$ cat src/rtl/shift_add_mul32_pkg.sv
// Shared constants and state encoding for the 32x32 shift-and-add multiplier.
package shift_add_mul32_pkg;

    localparam int OP_W   = 32;
    localparam int PROD_W = 64;
    localparam int ITER   = 32;

    typedef enum logic [1:0] {
        IDLE = 2'd0,
        CALC = 2'd1,
        FIN  = 2'd2
    } state_t;

endpackage

$ cat src/rtl/shift_add_mul32_cla.sv
// 64-bit carry-lookahead adder: 4-bit lookahead groups chained on group carries.
module cla_64
    import shift_add_mul32_pkg::*;
(
    input  logic [PROD_W-1:0] A,
    input  logic [PROD_W-1:0] B,
    input  logic              CIN,
    output logic [PROD_W-1:0] S,
    output logic              COUT,
    output logic              GG,
    output logic              PG
);

    logic [PROD_W-1:0] g;
    logic [PROD_W-1:0] p;
    logic [PROD_W-1:0] c;
    logic [15:0]       bg;
    logic [15:0]       bp;
    logic [16:0]       bc;
    logic              gg_acc;

    always_comb begin
        g      = A & B;
        p      = A ^ B;
        c      = '0;
        bg     = '0;
        bp     = '0;
        bc     = '0;
        gg_acc = 1'b0;
        bc[0]  = CIN;
        for (int b = 0; b < 16; b++) begin
            bg[b] = g[4*b+3]
                  | (p[4*b+3] & g[4*b+2])
                  | (p[4*b+3] & p[4*b+2] & g[4*b+1])
                  | (p[4*b+3] & p[4*b+2] & p[4*b+1] & g[4*b]);
            bp[b] = &p[4*b +: 4];
            c[4*b]   = bc[b];
            c[4*b+1] = g[4*b] | (p[4*b] & bc[b]);
            c[4*b+2] = g[4*b+1] | (p[4*b+1] & g[4*b]) | (p[4*b+1] & p[4*b] & bc[b]);
            c[4*b+3] = g[4*b+2] | (p[4*b+2] & g[4*b+1]) | (p[4*b+2] & p[4*b+1] & g[4*b])
                     | (p[4*b+2] & p[4*b+1] & p[4*b] & bc[b]);
            bc[b+1] = bg[b] | (bp[b] & bc[b]);
            // Whole-word generate is independent of CIN, so fold it separately.
            gg_acc  = bg[b] | (bp[b] & gg_acc);
        end
        S    = p ^ c;
        COUT = bc[16];
        GG   = gg_acc;
        PG   = &bp;
    end

endmodule

$ cat src/rtl/shift_add_mul32.sv
// Sequential 32x32 unsigned multiplier: one shift-and-add step per cycle, fixed 32 steps.
module shift_add_mul32
    import shift_add_mul32_pkg::*;
(
    input  logic              CLK,
    input  logic              RST,
    input  logic              START,
    input  logic [OP_W-1:0]   MCAND,
    input  logic [OP_W-1:0]   MPLIER,
    output logic              BUSY,
    output logic              DONE,
    output logic [PROD_W-1:0] PRODUCT
);

    localparam logic [4:0] LAST_CNT = 5'(ITER - 1);

    state_t            state;
    state_t            state_nxt;
    logic [PROD_W-1:0] mcand_sh;
    logic [OP_W-1:0]   mplier_sh;
    logic [PROD_W-1:0] acc;
    logic [4:0]        cnt;
    logic [PROD_W-1:0] addend;
    logic [PROD_W-1:0] sum;

    assign addend = mplier_sh[0] ? mcand_sh : '0;

    cla_64 u_cla (
        .A    (acc),
        .B    (addend),
        .CIN  (1'b0),
        .S    (sum),
        .COUT (),
        .GG   (),
        .PG   ()
    );

    always_ff @(posedge CLK) begin
        if (RST) state <= IDLE;
        else     state <= state_nxt;
    end

    always_comb begin
        state_nxt = state;
        case (state)
            IDLE:    if (START) state_nxt = CALC;
            CALC:    if (cnt == LAST_CNT) state_nxt = FIN;
            FIN:     state_nxt = IDLE;
            default: state_nxt = IDLE;
        endcase
    end

    always_ff @(posedge CLK) begin
        if (RST) begin
            mcand_sh  <= '0;
            mplier_sh <= '0;
            acc       <= '0;
            cnt       <= '0;
            PRODUCT   <= '0;
            BUSY      <= 1'b0;
            DONE      <= 1'b0;
        end else begin
            // Flags are registered from the next state so they line up with it.
            BUSY <= (state_nxt == CALC) || (state_nxt == FIN);
            DONE <= (state_nxt == FIN);
            case (state)
                IDLE: begin
                    if (START) begin
                        mcand_sh  <= {{(PROD_W-OP_W){1'b0}}, MCAND};
                        mplier_sh <= MPLIER;
                        acc       <= '0;
                        cnt       <= '0;
                    end
                end
                CALC: begin
                    acc       <= sum;
                    mcand_sh  <= mcand_sh << 1;
                    mplier_sh <= mplier_sh >> 1;
                    cnt       <= cnt + 5'd1;
                    if (cnt == LAST_CNT) PRODUCT <= sum;
                end
                default: ;
            endcase
        end
    end

endmodule

$ cat config.mk
export PLATFORM = ihp-sg13g2
export DESIGN_NAME = shift_add_mul32
export DESIGN_NICKNAME = d
export VERILOG_FILES = /design/src/rtl/shift_add_mul32_pkg.sv /design/src/rtl/shift_add_mul32_cla.sv /design/src/rtl/shift_add_mul32.sv
export SDC_FILE = /design/constraint.sdc
export NUM_CORES = 1
export LEC_CHECK = 0
export ABC_CLOCK_PERIOD_IN_PS = 4400
export BUFFER_PORTS_ARGS = -buffer_cell sg13g2_buf_2
export CELL_PAD_IN_SITES_DETAIL_PLACEMENT = 0
export CELL_PAD_IN_SITES_GLOBAL_PLACEMENT = 1
export CORE_ASPECT_RATIO = 0.5
export CORE_MARGIN = 20
export CORE_UTILIZATION = 48
export DETAILED_ROUTE_END_ITERATION = 10
export PLACE_DENSITY_LB_ADDON = 0.12
export REMOVE_ABC_BUFFERS = 1
export SYNTH_ARGS = -nofsm -noshare
export SYNTH_HDL_FRONTEND = slang
export SYNTH_SLANG_ARGS = --single-unit
$ cat constraint.sdc
create_clock -name CLK -period 4.4 [get_ports CLK]
set_input_delay 0.66 -clock CLK [delete_from_list [all_inputs] [get_ports CLK]]
set_output_delay 0.66 -clock CLK [all_outputs]
set_load 0.01 [all_outputs]
* Word-level counts from Yosys, hierarchy flattened
Cells that the tools add are included.
** Word-level totals
- Memories :: 0
- Memory bits (read-only) :: 0
- Register bits :: 233
- Bits in writable memories :: 0
- Latch bits :: 0
- Word-level logic and storage cells :: 428
** Cells by class
- Bitwise gates (word level) :: 383
- Div/mod/pow operators :: 0
- Shift-type cells :: 0
- Equal/unequal tests :: 5
- Add/sub/neg operators :: 1
- Magnitude comparators :: 0
- Reductions and logical operators :: 19
- Mux-type cells :: 12
- Multiply operators :: 0
** Operators by type and width (count)
- $pmux W64 S2 :: 2
- $and A1 B1 Y1 :: 228
- $mux W64 :: 3
- $or A1 B1 Y1 :: 152
- $xor A64 B64 Y64 :: 2
- $pmux W32 S2 :: 1
- $and A63 B63 Y63 :: 1
- $reduce_and A4 Y1 :: 14
- $mux W32 :: 1
- $pmux W5 S2 :: 1
- $add A5 B1 Y5 const B :: 1
- $eq A5 B5 Y1 const B :: 1
- $mux W5 :: 1
- $eq A2 B1 Y1 const B :: 2
- $mux W2 :: 2
- $pmux W2 S2 :: 1
- $reduce_and A2 Y1 :: 2
- $eq A2 B2 Y1 const B :: 1
- $logic_not A2 Y1 :: 1
- $ne A2 B2 Y1 const B :: 1
- $reduce_bool A2 Y1 :: 1
- $logic_or A1 B1 Y1 :: 1

* Depth between registers and ports, before layout
Gate-level depths: netlist of run 1.
- Word-level depth :: 38
- Gate-level depth with buffers :: 31
- Gate-level depth less buffers :: 22

* Hierarchy
Synthesis of run 1 repeated with hierarchy kept, for this count alone.
** Second synthesis, totals
- Cell total of the unflattened synthesis :: 1912
- Area total of the unflattened synthesis :: 27926.9 sq um
** By module, submodules not included
- shift_add_mul32 :: cells an instance 1212, times used 1, seq. area each 11365.4 sq um, area an instance 20854.7 sq um
- cla_64 :: cells an instance 700, times used 1, seq. area each 0.0 sq um, area an instance 7072.2 sq um

* Worst setup path before layout of run 1
Ideal clock, no wire load.
- Kind :: register to register
- From :: register mplier_sh[0]
- To :: register acc[63]
- Setup slack :: 0.833 ns
- Data arrival time :: 3.443 ns
- Required time :: 4.276 ns
- Library setup time :: 0.124 ns
- Stages on the path, launching flop included :: 31
- Period minus slack after synthesis :: 3.567 ns
- Cells stage by stage :: dfrbpq_1 -> buf_8 -> buf_8 -> inv_2 -> buf_4 -> nor2_1 -> and4_1 -> or2_1 -> or4_1 -> o21ai_1 -> buf_1 -> a221oi_1 -> o21ai_1 -> buf_4 -> o21ai_1 -> a221oi_1 -> a21o_2 -> a221oi_1 -> or4_1 -> buf_2 -> a21oi_1 -> a21oi_1 -> a221oi_1 -> buf_2 -> and2_1 -> buf_2 -> a221oi_1 -> nor4_2 -> mux2_1 -> nor4_2 -> nor2_1
** On the way
- Cells in the longest elaborated chain, start to end :: 38
** RTL lines
- from (decl) :: RTL line shift_add_mul32.sv:20 : logic [OP_W-1:0] mplier_sh;
- from (signal assigned) :: RTL line shift_add_mul32.sv:78 : mplier_sh <= mplier_sh >> 1;
- $mux W64 (*) :: RTL line shift_add_mul32.sv:26 : assign addend = mplier_sh[0] ? mcand_sh : '0;
- $xor A64 B64 Y64 / $and A63 B63 Y63 (equally long branches) :: RTL line shift_add_mul32_cla.sv:24, shift_add_mul32_cla.sv:23
- $and A1 B1 Y1 (on tied branches) :: RTL line shift_add_mul32_cla.sv:33, shift_add_mul32_cla.sv:34, shift_add_mul32_cla.sv:35
- $or A1 B1 Y1 (tied with other cells) :: RTL line shift_add_mul32_cla.sv:33 : | (p[4*b+3] & g[4*b+2])
- $or A1 B1 Y1 / $and A1 B1 Y1 (equally long branches) :: RTL line shift_add_mul32_cla.sv:34, shift_add_mul32_cla.sv:35
- $or A1 B1 Y1 :: RTL line shift_add_mul32_cla.sv:35 : | (p[4*b+3] & p[4*b+2] & p[4*b+1] & g[4*b]);
- $and A1 B1 Y1 :: RTL line shift_add_mul32_cla.sv:42 : bc[b+1] = bg[b] | (bp[b] & bc[b]);
- $or A1 B1 Y1 :: RTL line shift_add_mul32_cla.sv:42
- [... 22 more ...]
- $and A1 B1 Y1 :: RTL line shift_add_mul32_cla.sv:42
- $or A1 B1 Y1 :: RTL line shift_add_mul32_cla.sv:42
- $and A1 B1 Y1 :: RTL line shift_add_mul32_cla.sv:42
- $or A1 B1 Y1 :: RTL line shift_add_mul32_cla.sv:42
- $and A1 B1 Y1 :: RTL line shift_add_mul32_cla.sv:41 : | (p[4*b+2] & p[4*b+1] & p[4*b] & bc[b]);
- $or A1 B1 Y1 :: RTL line shift_add_mul32_cla.sv:41
- $xor A64 B64 Y64 (*) :: RTL line shift_add_mul32_cla.sv:46 : S = p ^ c;
- $pmux W64 S2 (*) :: RTL line shift_add_mul32.sv:66 : case (state)
- to (signal assigned) :: RTL line shift_add_mul32.sv:76 : acc <= sum;
- to (decl) :: RTL line shift_add_mul32.sv:21 : logic [PROD_W-1:0] acc;
Mark *: on every way between the ends. The rest lies on a longest branch, timed or not.
A chain may end at the register's enable or synchronous reset.

* Final worst setup path of run 1
Same ends and word-level chain as after synthesis.

==> key figures, run 1 <==
Placement
  – Dpl cell area: 30,520 sq um
  – Gp weighted congestion: 0.5058
  – Port bufs: 132
  – Pre-CTS setup slack: 0.02929 ns
  – Post-DP HPWL: 44.34 mm
  – Placed insts: 2,373

Worst setup path
  – Most frequent CP cell: a221oi_1
  – Worst EP required: 4.54 ns
  – CP max FO: 8
  – Worst path max stage delay: 0.33 ns
  – Slowest-stage cell, CP: nor4_2
  – WS Path Type: register to register
  – CP Capture Type: register
  – Critical Path Source Type: register
  – Arr. time, crit path: 4.20 ns

Synthesis
  – XOR/XNOR share of the synthesized area: 0.05316
  – Dominant synthesized flop cell: dfrbpq_1
  – Leading area contributor after synthesis: dfrbpq_1
  – Register area share after synthesis: 0.4003
  – Post-synthesis cell type count: 37
  – Mapped Avg Cell Area: 13.59 sq um
  – Syn Inst Count: 2,089
  – Post-synthesis mux area share: 0.02173
  – Most frequent cells after synthesis: nor2_1, dfrbpq_1, buf_1
  – Top cell type's share of synthesized area: 0.4003
  – Most numerous cell in the Yosys netlist: nor2_1
  – Dominant cells by area after synthesis: dfrbpq_1, nor2_1, a21oi_1
  – Synthesized flop and latch total: 232
  – Largest family of logic cells by synthesized area: simple AND/OR/NAND/NOR gates
  – Ys Warns: 1
  – Synthesized cell area: 28,400 sq um
  – Post-synthesis simple-gate area fraction: 0.2490
  – Compound-Gate Fraction of Synth Area: 0.1901

STA
  – Slew Limit Fails: 0
  – Worst Tran Pin Value: 0.3256 ns
  – Setup WS post-layout: 0.3426 ns
  – Clk_skew: 0.006892 ns
  – Count of final setup violators: 0
  – Fin crit share: 0.9221
  – Final min period: 4.057 ns
  – Max_slew headroom: 0.8702
  – Hold Violations, Final: 0
  – Max-fanout violation count: 0
  – Max Freq: 246.5 MHz

Clocking
  – Total clock sinks: 232
  – H-tree Lvls: 3
  – CTS root buf: buf_16
  – Longest Clk Path Bufs: 3
  – Clock slew at reported path FFs: 0.03 ns
  – Clock Latency Late Sink: 0.27 ns
  – CTS tree: done
  – Num CTS Buffers: 38

Layout
  – Final Instance Count excl. Fillers: 2,427
  – Post-route design area: 32,510 sq um
  – Layout net count: 2,493
  – Register Area: 11,370 sq um
  – FILL cells: 3,354
  – Post-layout util: 0.5688
  – Layout cell share with drive strength beyond 1: 0.08529
  – Multi-input logic area: 14,610 sq um
  – Ant diodes: 0
  – Area added between synthesis and finish: 14.48%

Routing
  – WL final: 56.67 mm
  – DR vias: 14,030
  – Vias per cell: 5.780
  – DRC violations left: 0
  – Detailed-router iteration count before antenna repair: 4
  – Final antenna-violating net count: 0
  – Routed wire length per instance: 23.35 um
  – DRT iter0 DRCs: 526

Die
  – Num tapcells: 0
  – # IOs: 133
  – Die height: 212.0 um
  – Core area: 57,160 sq um
  – Chip Width: 384.0 um
  – Initial core utilization: 0.4968
  – Full die area: 81,400 sq um
  – Site Rows: 44

Pwr
  – Leak: 1663 nW
  – Pwr Total: 5.322 mW
  – Peak VDD IR: 5292 uV
  – PwrDens: 163.7 nW/um^2

Global routing
  – Initial antenna violation count: 0
  – Tot GR Track Use: 0.08999
  – Vias in the first global route: 14,460
  – Pin count of the biggest net entering global routing: 9
  – Total gr overflow: 0
  – Global-route wire length before repair: 90.55 mm

Status
  – Outcome: complete, no violations

Run
  – Max Cap Violations: 0

Hold path
  – Worst Hold Class: register to register
-- flip-flops by register name, indices dropped and copies added (netlist names) --
name / cells
cnt: 5
acc: 64
state: 2
PRODUCT: 64
mplier_sh: 32
BUSY: 1
mcand_sh: 64
-- kinds of logic after synthesis --
family / Yosys count
other cells: 1
simple gates: 859
flops: 232
xor+xnor: 104
compound gates: 537
mux: 34
buf+inv: 322
-- repair_timing --
item                       4_1_cts  5_1_grt
gates resized for setup          0        6
setup buffers                    0       13
setup endpoints to repair        0       11
hold buffers                     0        0
-- layout by cell type, fill, tap and decap left out, types with 37 or more instances in the layout --
| cell type | instances |
|---|---|
| buf_2 | 141 |
| inv_1 | 53 |
| o21ai_1 | 159 |
| a22oi_1 | 114 |
| a21o_1 | 37 |
| buf_16 | 41 |
| buf_1 | 191 |
| nand2b_1 | 78 |
| a21oi_1 | 191 |
| dfrbpq_1 | 231 |
| nor3_1 | 79 |
| xnor2_1 | 76 |
| nor2_1 | 332 |
| tiehi | 232 |
| nand2_1 | 189 |
| and2_1 | 45 |
-- routing by layer --
layer   global-route usage  up-vias  wire length (um)
Metal5                   0        -                31
Metal4                   0        5               954
Metal3              0.1562      165             26280
Metal2              0.2090     6255             29410
Metal1                   -     7604                 -
-- power by group --
part / internal [mW] / switching (mW)
Sequential: 2.92 / 0.0376
Clock: 1.36 / 0.676
Combinational: 0.124 / 0.204
-- worst max-delay path, delay by kind of cell, from the launching register on --
family | cells | cell delay (ns)
muxes | 1 | 0.24
DFF | 1 | 0.23
buffers and inverters | 6 | 0.75
AOI/OAI and AO/OA | 12 | 1.63
and+or+nand+nor | 8 | 0.95
xor gates and xnor gates | 1 | 0.14
-- worst paths after layout --
check,from,to,slack (ns),depth (start not counted)
worst min-delay path,PRODUCT[6],PRODUCT[6],0.29,2
worst max-delay path,mplier_sh[0],acc[63],0.34,28
worst max register to register,mplier_sh[0],acc[63],0.34,28
worst min register to register,PRODUCT[6],PRODUCT[6],0.29,2
-- stage by stage --
step | hold WS [ns] | setup TNS (ns)
4_1_cts | 0.2916 | 0
5_1_grt | 0.3077 | -0.007846
6_report | 0.2899 | 0
2_1_floorplan | 0.2836 | -110.74
3_5_place_dp | 0.2856 | 0
3_3_place_gp | 0.2819 | 0
-- final cells by class --
class | count | area share
tie cells | 232 | 0.05179
clock buffers | 41 | 0.05721
multi-input cells | 1534 | 0.4494
inverters | 54 | 0.009097
repair buffers | 334 | 0.08288
flip-flops and latches | 232 | 0.3496
(Power assumes the default switching activity.)
==> inputs of run 2 (changes only) <==
--- a/config.mk
+++ b/config.mk
@@ -9,10 +9,10 @@
 export BUFFER_PORTS_ARGS = -buffer_cell sg13g2_buf_2
 export CELL_PAD_IN_SITES_DETAIL_PLACEMENT = 0
 export CELL_PAD_IN_SITES_GLOBAL_PLACEMENT = 1
-export CORE_ASPECT_RATIO = 0.5
 export CORE_MARGIN = 20
 export CORE_UTILIZATION = 48
 export DETAILED_ROUTE_END_ITERATION = 10
+export MAX_ROUTING_LAYER = Metal4
 export PLACE_DENSITY_LB_ADDON = 0.12
 export REMOVE_ABC_BUFFERS = 1
 export SYNTH_ARGS = -nofsm -noshare
==> run 2 against run 1 <==
  * Die area down 1.5%
  * Sequential cell count unchanged
  * Sequential share of layout area up 0.16 points
  * Combinational power up 1%
  * Largest cell class unchanged
==> key figures, run 2 (same netlist as run 1, synthesis figures left out) <==
Hold path
  – Worst Hold Class: register to register

Worst setup path
  – Arr. time, crit path: 4.26 ns
  – CP max FO: 8
  – Worst path max stage delay: 0.26 ns
  – Slowest-stage cell, CP: a221oi_1
  – Worst EP required: 4.56 ns
  – CP Capture Type: register
  – WS Path Type: register to register
  – Most frequent CP cell: a221oi_1
  – Critical Path Source Type: register

Global routing
  – Tot GR Track Use: 0.1318
  – Total gr overflow: 0
  – Global-route wire length before repair: 93.23 mm
  – Vias in the first global route: 14,490
  – Pin count of the biggest net entering global routing: 9
  – Initial antenna violation count: 0

Clocking
  – H-tree Lvls: 3
  – Clock Latency Late Sink: 0.30 ns
  – Num CTS Buffers: 38
  – Total clock sinks: 232
  – Cts hold-fix bufs: 0
  – CTS tree: done
  – CTS root buf: buf_8
  – Clock slew at reported path FFs: 0.03 ns
  – Longest Clk Path Bufs: 3

STA
  – Max-fanout violation count: 0
  – Count of final setup violators: 0
  – Worst Tran Pin Value: 0.4847 ns
  – Fin crit share: 0.9315
  – RSZ-0062 raised after global routing: no
  – Clk_skew: 0.01288 ns
  – Max_slew headroom: 0.8067
  – Max Freq: 244.0 MHz
  – Hold Violations, Final: 0
  – Final min period: 4.099 ns
  – Slew Limit Fails: 0

Routing
  – DRT iter0 DRCs: 676
  – Detailed-router iteration count before antenna repair: 4
  – Final antenna-violating net count: 0
  – WL final: 59.66 mm
  – Routed wire length per instance: 24.52 um
  – Vias per cell: 5.885
  – DRC violations left: 0
  – DR vias: 14,320

Layout
  – Post-layout util: 0.5595
  – Layout cell share with drive strength beyond 1: 0.08508
  – Area added between synthesis and finish: 13.95%
  – FILL cells: 3,352
  – Most frequent cells in the layout: nor2_1, tiehi, dfrbpq_1
  – Commonest non-fill, non-tap cell in the layout: nor2_1
  – Top Registers: PRODUCT x64, acc x64, mcand_sh x64
  – Layout net count: 2,499
  – Ant diodes: 0

Run
  – Max Cap Violations: 0

Die
  – Num tapcells: 0
  – Full die area: 80,220 sq um
  – Die height: 283.2 um
  – Site Rows: 63
  – Initial core utilization: 0.4910
  – Core area: 57,840 sq um
  – Chip Width: 283.2 um
  – # IOs: 133

Pwr
  – Pwr Total: 5.142 mW
  – PwrDens: 158.9 nW/um^2
  – Leak: 1719 nW
  – Peak VDD IR: 12,550 uV

Status
  – Outcome: complete, no violations

Placement
  – Port bufs: 132
  – Gp weighted congestion: 0.6558
  – Post-DP HPWL: 46.17 mm
run 2: cell count changes in the layout (fill, tap and decap cells not counted), sizes merged:
cell,previous run,this run
buf,375,381
run 2: power by group:
group,switching (mW),internal (mW)
logic,0.209,0.124
registers,0.0377,2.92
clock network,0.642,1.20
run 2: final timing paths:
| check | start | end | slack, ns | cells after the start |
|---|---|---|---|---|
| hold reg to reg | PRODUCT[42] | PRODUCT[42] | 0.29 | 2 |
| setup / recovery | mplier_sh[0] | acc[63] | 0.30 | 29 |
| setup reg to reg | mplier_sh[0] | acc[63] | 0.30 | 29 |
| hold / removal | PRODUCT[42] | PRODUCT[42] | 0.29 | 2 |
run 2: timing repair:
| action | CTS | global route |
|---|---|---|
| resized for setup | 0 | 7 |
| setup buffers | 0 | 24 |
| endpoints found under the setup margin | 0 | 11 |
| endpoints found under the hold margin | 0 | 0 |
run 2: critical path: cells and delay by family, from the launching register on:
| kind | cells | cell delay, ns |
|---|---|---|
| buffers and inverters | 7 | 0.84 |
| AOI/OAI and AO/OA | 14 | 1.99 |
| DFF | 1 | 0.21 |
| and+or+nand+nor | 8 | 0.91 |
run 2: final cells by class:
class	instances	area, sq um	share of cell area
tie	232	1684	0.05203
clock buffer	41	1664	0.05141
sequential	232	11370	0.3513
timing repair buffer	340	2731	0.08438
multi-input combinational	1534	14620	0.4518
inverter	54	295.7	0.009139
run 2: routing by layer:
metal	global-route usage	up-vias	wire, um
Metal1	-	7634	-
Metal2	0.2265	6421	30690
Metal3	0.1598	262	27380
Metal4	0.001393	0	1595
Metal5	-	-	0
run 2: stage by stage:
| stage | setup TNS, ns | std cells | instance area [sq um] | hold slack [ns] | setup slack [ns] |
|---|---|---|---|---|---|
| 2_1_floorplan | -110.74 | 2052 | 27950 | 0.2836 | -0.9194 |
| 3_3_place_gp | 0 | 2368 | 30480 | 0.2839 | 0.2081 |
| 3_5_place_dp | 0 | 2368 | 30480 | 0.2876 | 0.04696 |
| 4_1_cts | 0 | 2409 | 32150 | 0.2945 | 0.01897 |
| 5_1_grt | 0 | 2433 | 32360 | 0.3070 | 0.03685 |
| 6_report | 0 | 2433 | 32360 | 0.2914 | 0.3013 |
==> inputs of run 3 (changes only) <==
--- a/config.mk
+++ b/config.mk
@@ -13,7 +13,7 @@
 export CORE_UTILIZATION = 48
 export DETAILED_ROUTE_END_ITERATION = 10
 export MAX_ROUTING_LAYER = Metal4
-export PLACE_DENSITY_LB_ADDON = 0.12
+export PLACE_DENSITY_LB_ADDON = 0.1
 export REMOVE_ABC_BUFFERS = 1
 export SYNTH_ARGS = -nofsm -noshare
 export SYNTH_HDL_FRONTEND = slang
==> run 3 against run 2 <==
  * Worst hold slack lost 0.0013 ns
  * Clock skew shrank 0.0055 ns
  * Largest cell class unchanged
  * Non-clock buffer count shrank 5
  * Routed wire length shrank 0.25%
  * Cell count shrank 0.21%
  * Count of clock-buffer cells in the layout is the same
  * Design area shrank 0.19%
==> key figures, run 3 (same netlist as run 1, synthesis figures left out) <==
Routing
  – Detailed-router iteration count before antenna repair: 5
  – DR vias: 14,360
  – DRT iter0 DRCs: 618
  – DRC violations left: 0
  – Vias per cell: 5.916
  – Final antenna-violating net count: 0
  – DR WL Metal4: 1.356 mm
  – Wl on Metal2: 30.80 mm
  – WL final: 59.51 mm
  – Routed wire length per instance: 24.51 um
  – Metal3 Routed Length: 27.35 mm

Pwr
  – Sw power: 0.9008 mW
  – Power Internal: 4.251 mW
  – Switch share: 0.1748
  – PwrDens: 159.5 nW/um^2
  – Peak VDD IR: 3978 uV
  – Pwr Total: 5.153 mW
  – Comb pwr share: 0.065
  – Clk pwr share: 0.361
  – Sequential share of power: 0.574
  – Leak: 1726 nW

STA
  – RSZ-0062 raised after global routing: no
  – Worst Tran Pin Value: 0.5485 ns
  – Hold Violations, Final: 0
  – WHS: 0.2902 ns
  – Count of final setup violators: 0
  – Clk_skew: 0.007334 ns
  – Fin crit share: 0.9506
  – Max_slew headroom: 0.7813
  – Max-fanout violation count: 0
  – Setup_tns: 0 ns
  – Slew Limit Fails: 0
  – Max Freq: 239.1 MHz
  – Final min period: 4.182 ns

Die
  – Chip Width: 283.2 um
  – Site Rows: 63
  – Die height: 283.2 um
  – # IOs: 133
  – Num tapcells: 0
  – Full die area: 80,220 sq um
  – Core area: 57,840 sq um
  – Initial core utilization: 0.4910

Layout
  – Most frequent cells in the layout: nor2_1, dfrbpq_1, tiehi
  – Top Registers: PRODUCT x64, acc x64, mcand_sh x64
  – Post-route design area: 32,300 sq um
  – Layout net count: 2,494
  – Commonest non-fill, non-tap cell in the layout: nor2_1
  – Post-layout util: 0.5584
  – Ant diodes: 0
  – Layout cell share with drive strength beyond 1: 0.08402
  – Area added between synthesis and finish: 13.74%

Placement
  – Gp weighted congestion: 0.6626
  – Dpl cell area: 30,530 sq um
  – Post-DP HPWL: 46.63 mm
  – Port bufs: 132

Hold path
  – Hold depth: 2
  – Worst Hold Class: register to register
  – Hold path endpoint: PRODUCT[42]
  – Hold path startpoint: PRODUCT[42]

Clocking
  – Total clock sinks: 232
  – CTS tree: done
  – Clock slew at reported path FFs: 0.03 ns
  – Clock Latency Late Sink: 0.30 ns
  – Cts hold-fix bufs: 0
  – Longest Clk Path Bufs: 3
  – H-tree Lvls: 3
  – Num CTS Buffers: 38
  – CTS root buf: buf_8

Worst setup path
  – Worst EP required: 4.57 ns
  – Family with the most delay on the worst path: compound AO/OA/AOI/OAI gates
  – Most frequent CP cell: a221oi_1
  – Worst reg2reg path startpoint: mplier_sh[0]
  – CP max FO: 7
  – Critical Path Source Type: register
  – Arr. time, crit path: 4.35 ns
  – Worst path max stage delay: 0.22 ns
  – R2R setup slack: 0.22 ns
  – WS Path Type: register to register
  – CP bufs+invs: 7
  – FF-to-FF path depth: 29
  – Slowest-stage cell, CP: dfrbpq_1
  – Critical R2R Capture: PRODUCT[61]
  – CP Capture Type: register

Run
  – Max Cap Violations: 0

Status
  – Outcome: complete, no violations

Global routing
  – Initial antenna violation count: 0
  – Total gr overflow: 0
  – Global-route wire length before repair: 93.79 mm
  – Pin count of the biggest net entering global routing: 9
  – Vias in the first global route: 14,600
  – Tot GR Track Use: 0.1317
[run 3: routing by layer]
layer,part of all wire,vias to the layer above,GRT usage
Metal1,-,7612,-
Metal3,0.46,296,0.1585
Metal2,0.52,6455,0.2275
Metal5,0,-,-
Metal4,0.023,0,0.001768
[run 3: worst reg2reg max path: cells and delay by family (launching register included)]
family	cells	stage delay (ns)
compound gates	14	2.08
buf+inv	7	0.87
simple gates	8	0.89
flops	1	0.22
[run 3: cell type report]
type / instances / area [sq um]
Inverter: 54 / 295.7
Sequential cell: 232 / 11370
Tie cell: 232 / 1684
Clock buffer: 41 / 1664
Multi-Input combinational cell: 1534 / 14600
Timing Repair Buffer: 335 / 2691
Fill cell: 3367 / 25540
[run 3: power groups by stage]
| stage | clock network (mW) | logic [mW] | registers (mW) |
|---|---|---|---|
| final | 1.86 | 0.335 | 2.96 |
| after global routing | 1.97 | 0.378 | 2.96 |
| after CTS | 1.88 | 0.332 | 2.96 |
| after detailed placement | 0 | 0.331 | 2.98 |
| after global placement | 0 | 0.326 | 2.98 |
| after floorplan | 0 | 0.197 | 2.99 |
[run 3: how the worst max path moves through the flow]
| stage | from | end | slack (ns) | cells past startpoint |
|---|---|---|---|---|
| 2_1_floorplan | state[0] | PRODUCT[63] | -0.92 | 5 |
| 3_3_place_gp | mplier_sh[0] | acc[63] | 0.33 | 24 |
| 3_5_place_dp | mplier_sh[0] | acc[63] | 0.16 | 24 |
| 4_1_cts | mplier_sh[0] | acc[63] | 0.14 | 24 |
| 5_1_grt | mplier_sh[0] | PRODUCT[61] | 0.003 | 28 |
| 6_report | mplier_sh[0] | PRODUCT[61] | 0.22 | 29 |
[run 3: through the flow]
stage	instances	worst slack (ns)
5_1_grt	2428	0.003208
3_5_place_dp	2374	0.1640
3_3_place_gp	2374	0.3286
4_1_cts	2415	0.1418
2_1_floorplan	2052	-0.9194
6_report	2428	0.2176
[run 3: timing repair]
action | 4_1_cts | 5_1_grt
setup endpoints to repair | 0 | 8
resized for setup | 0 | 1
setup buffers | 0 | 13
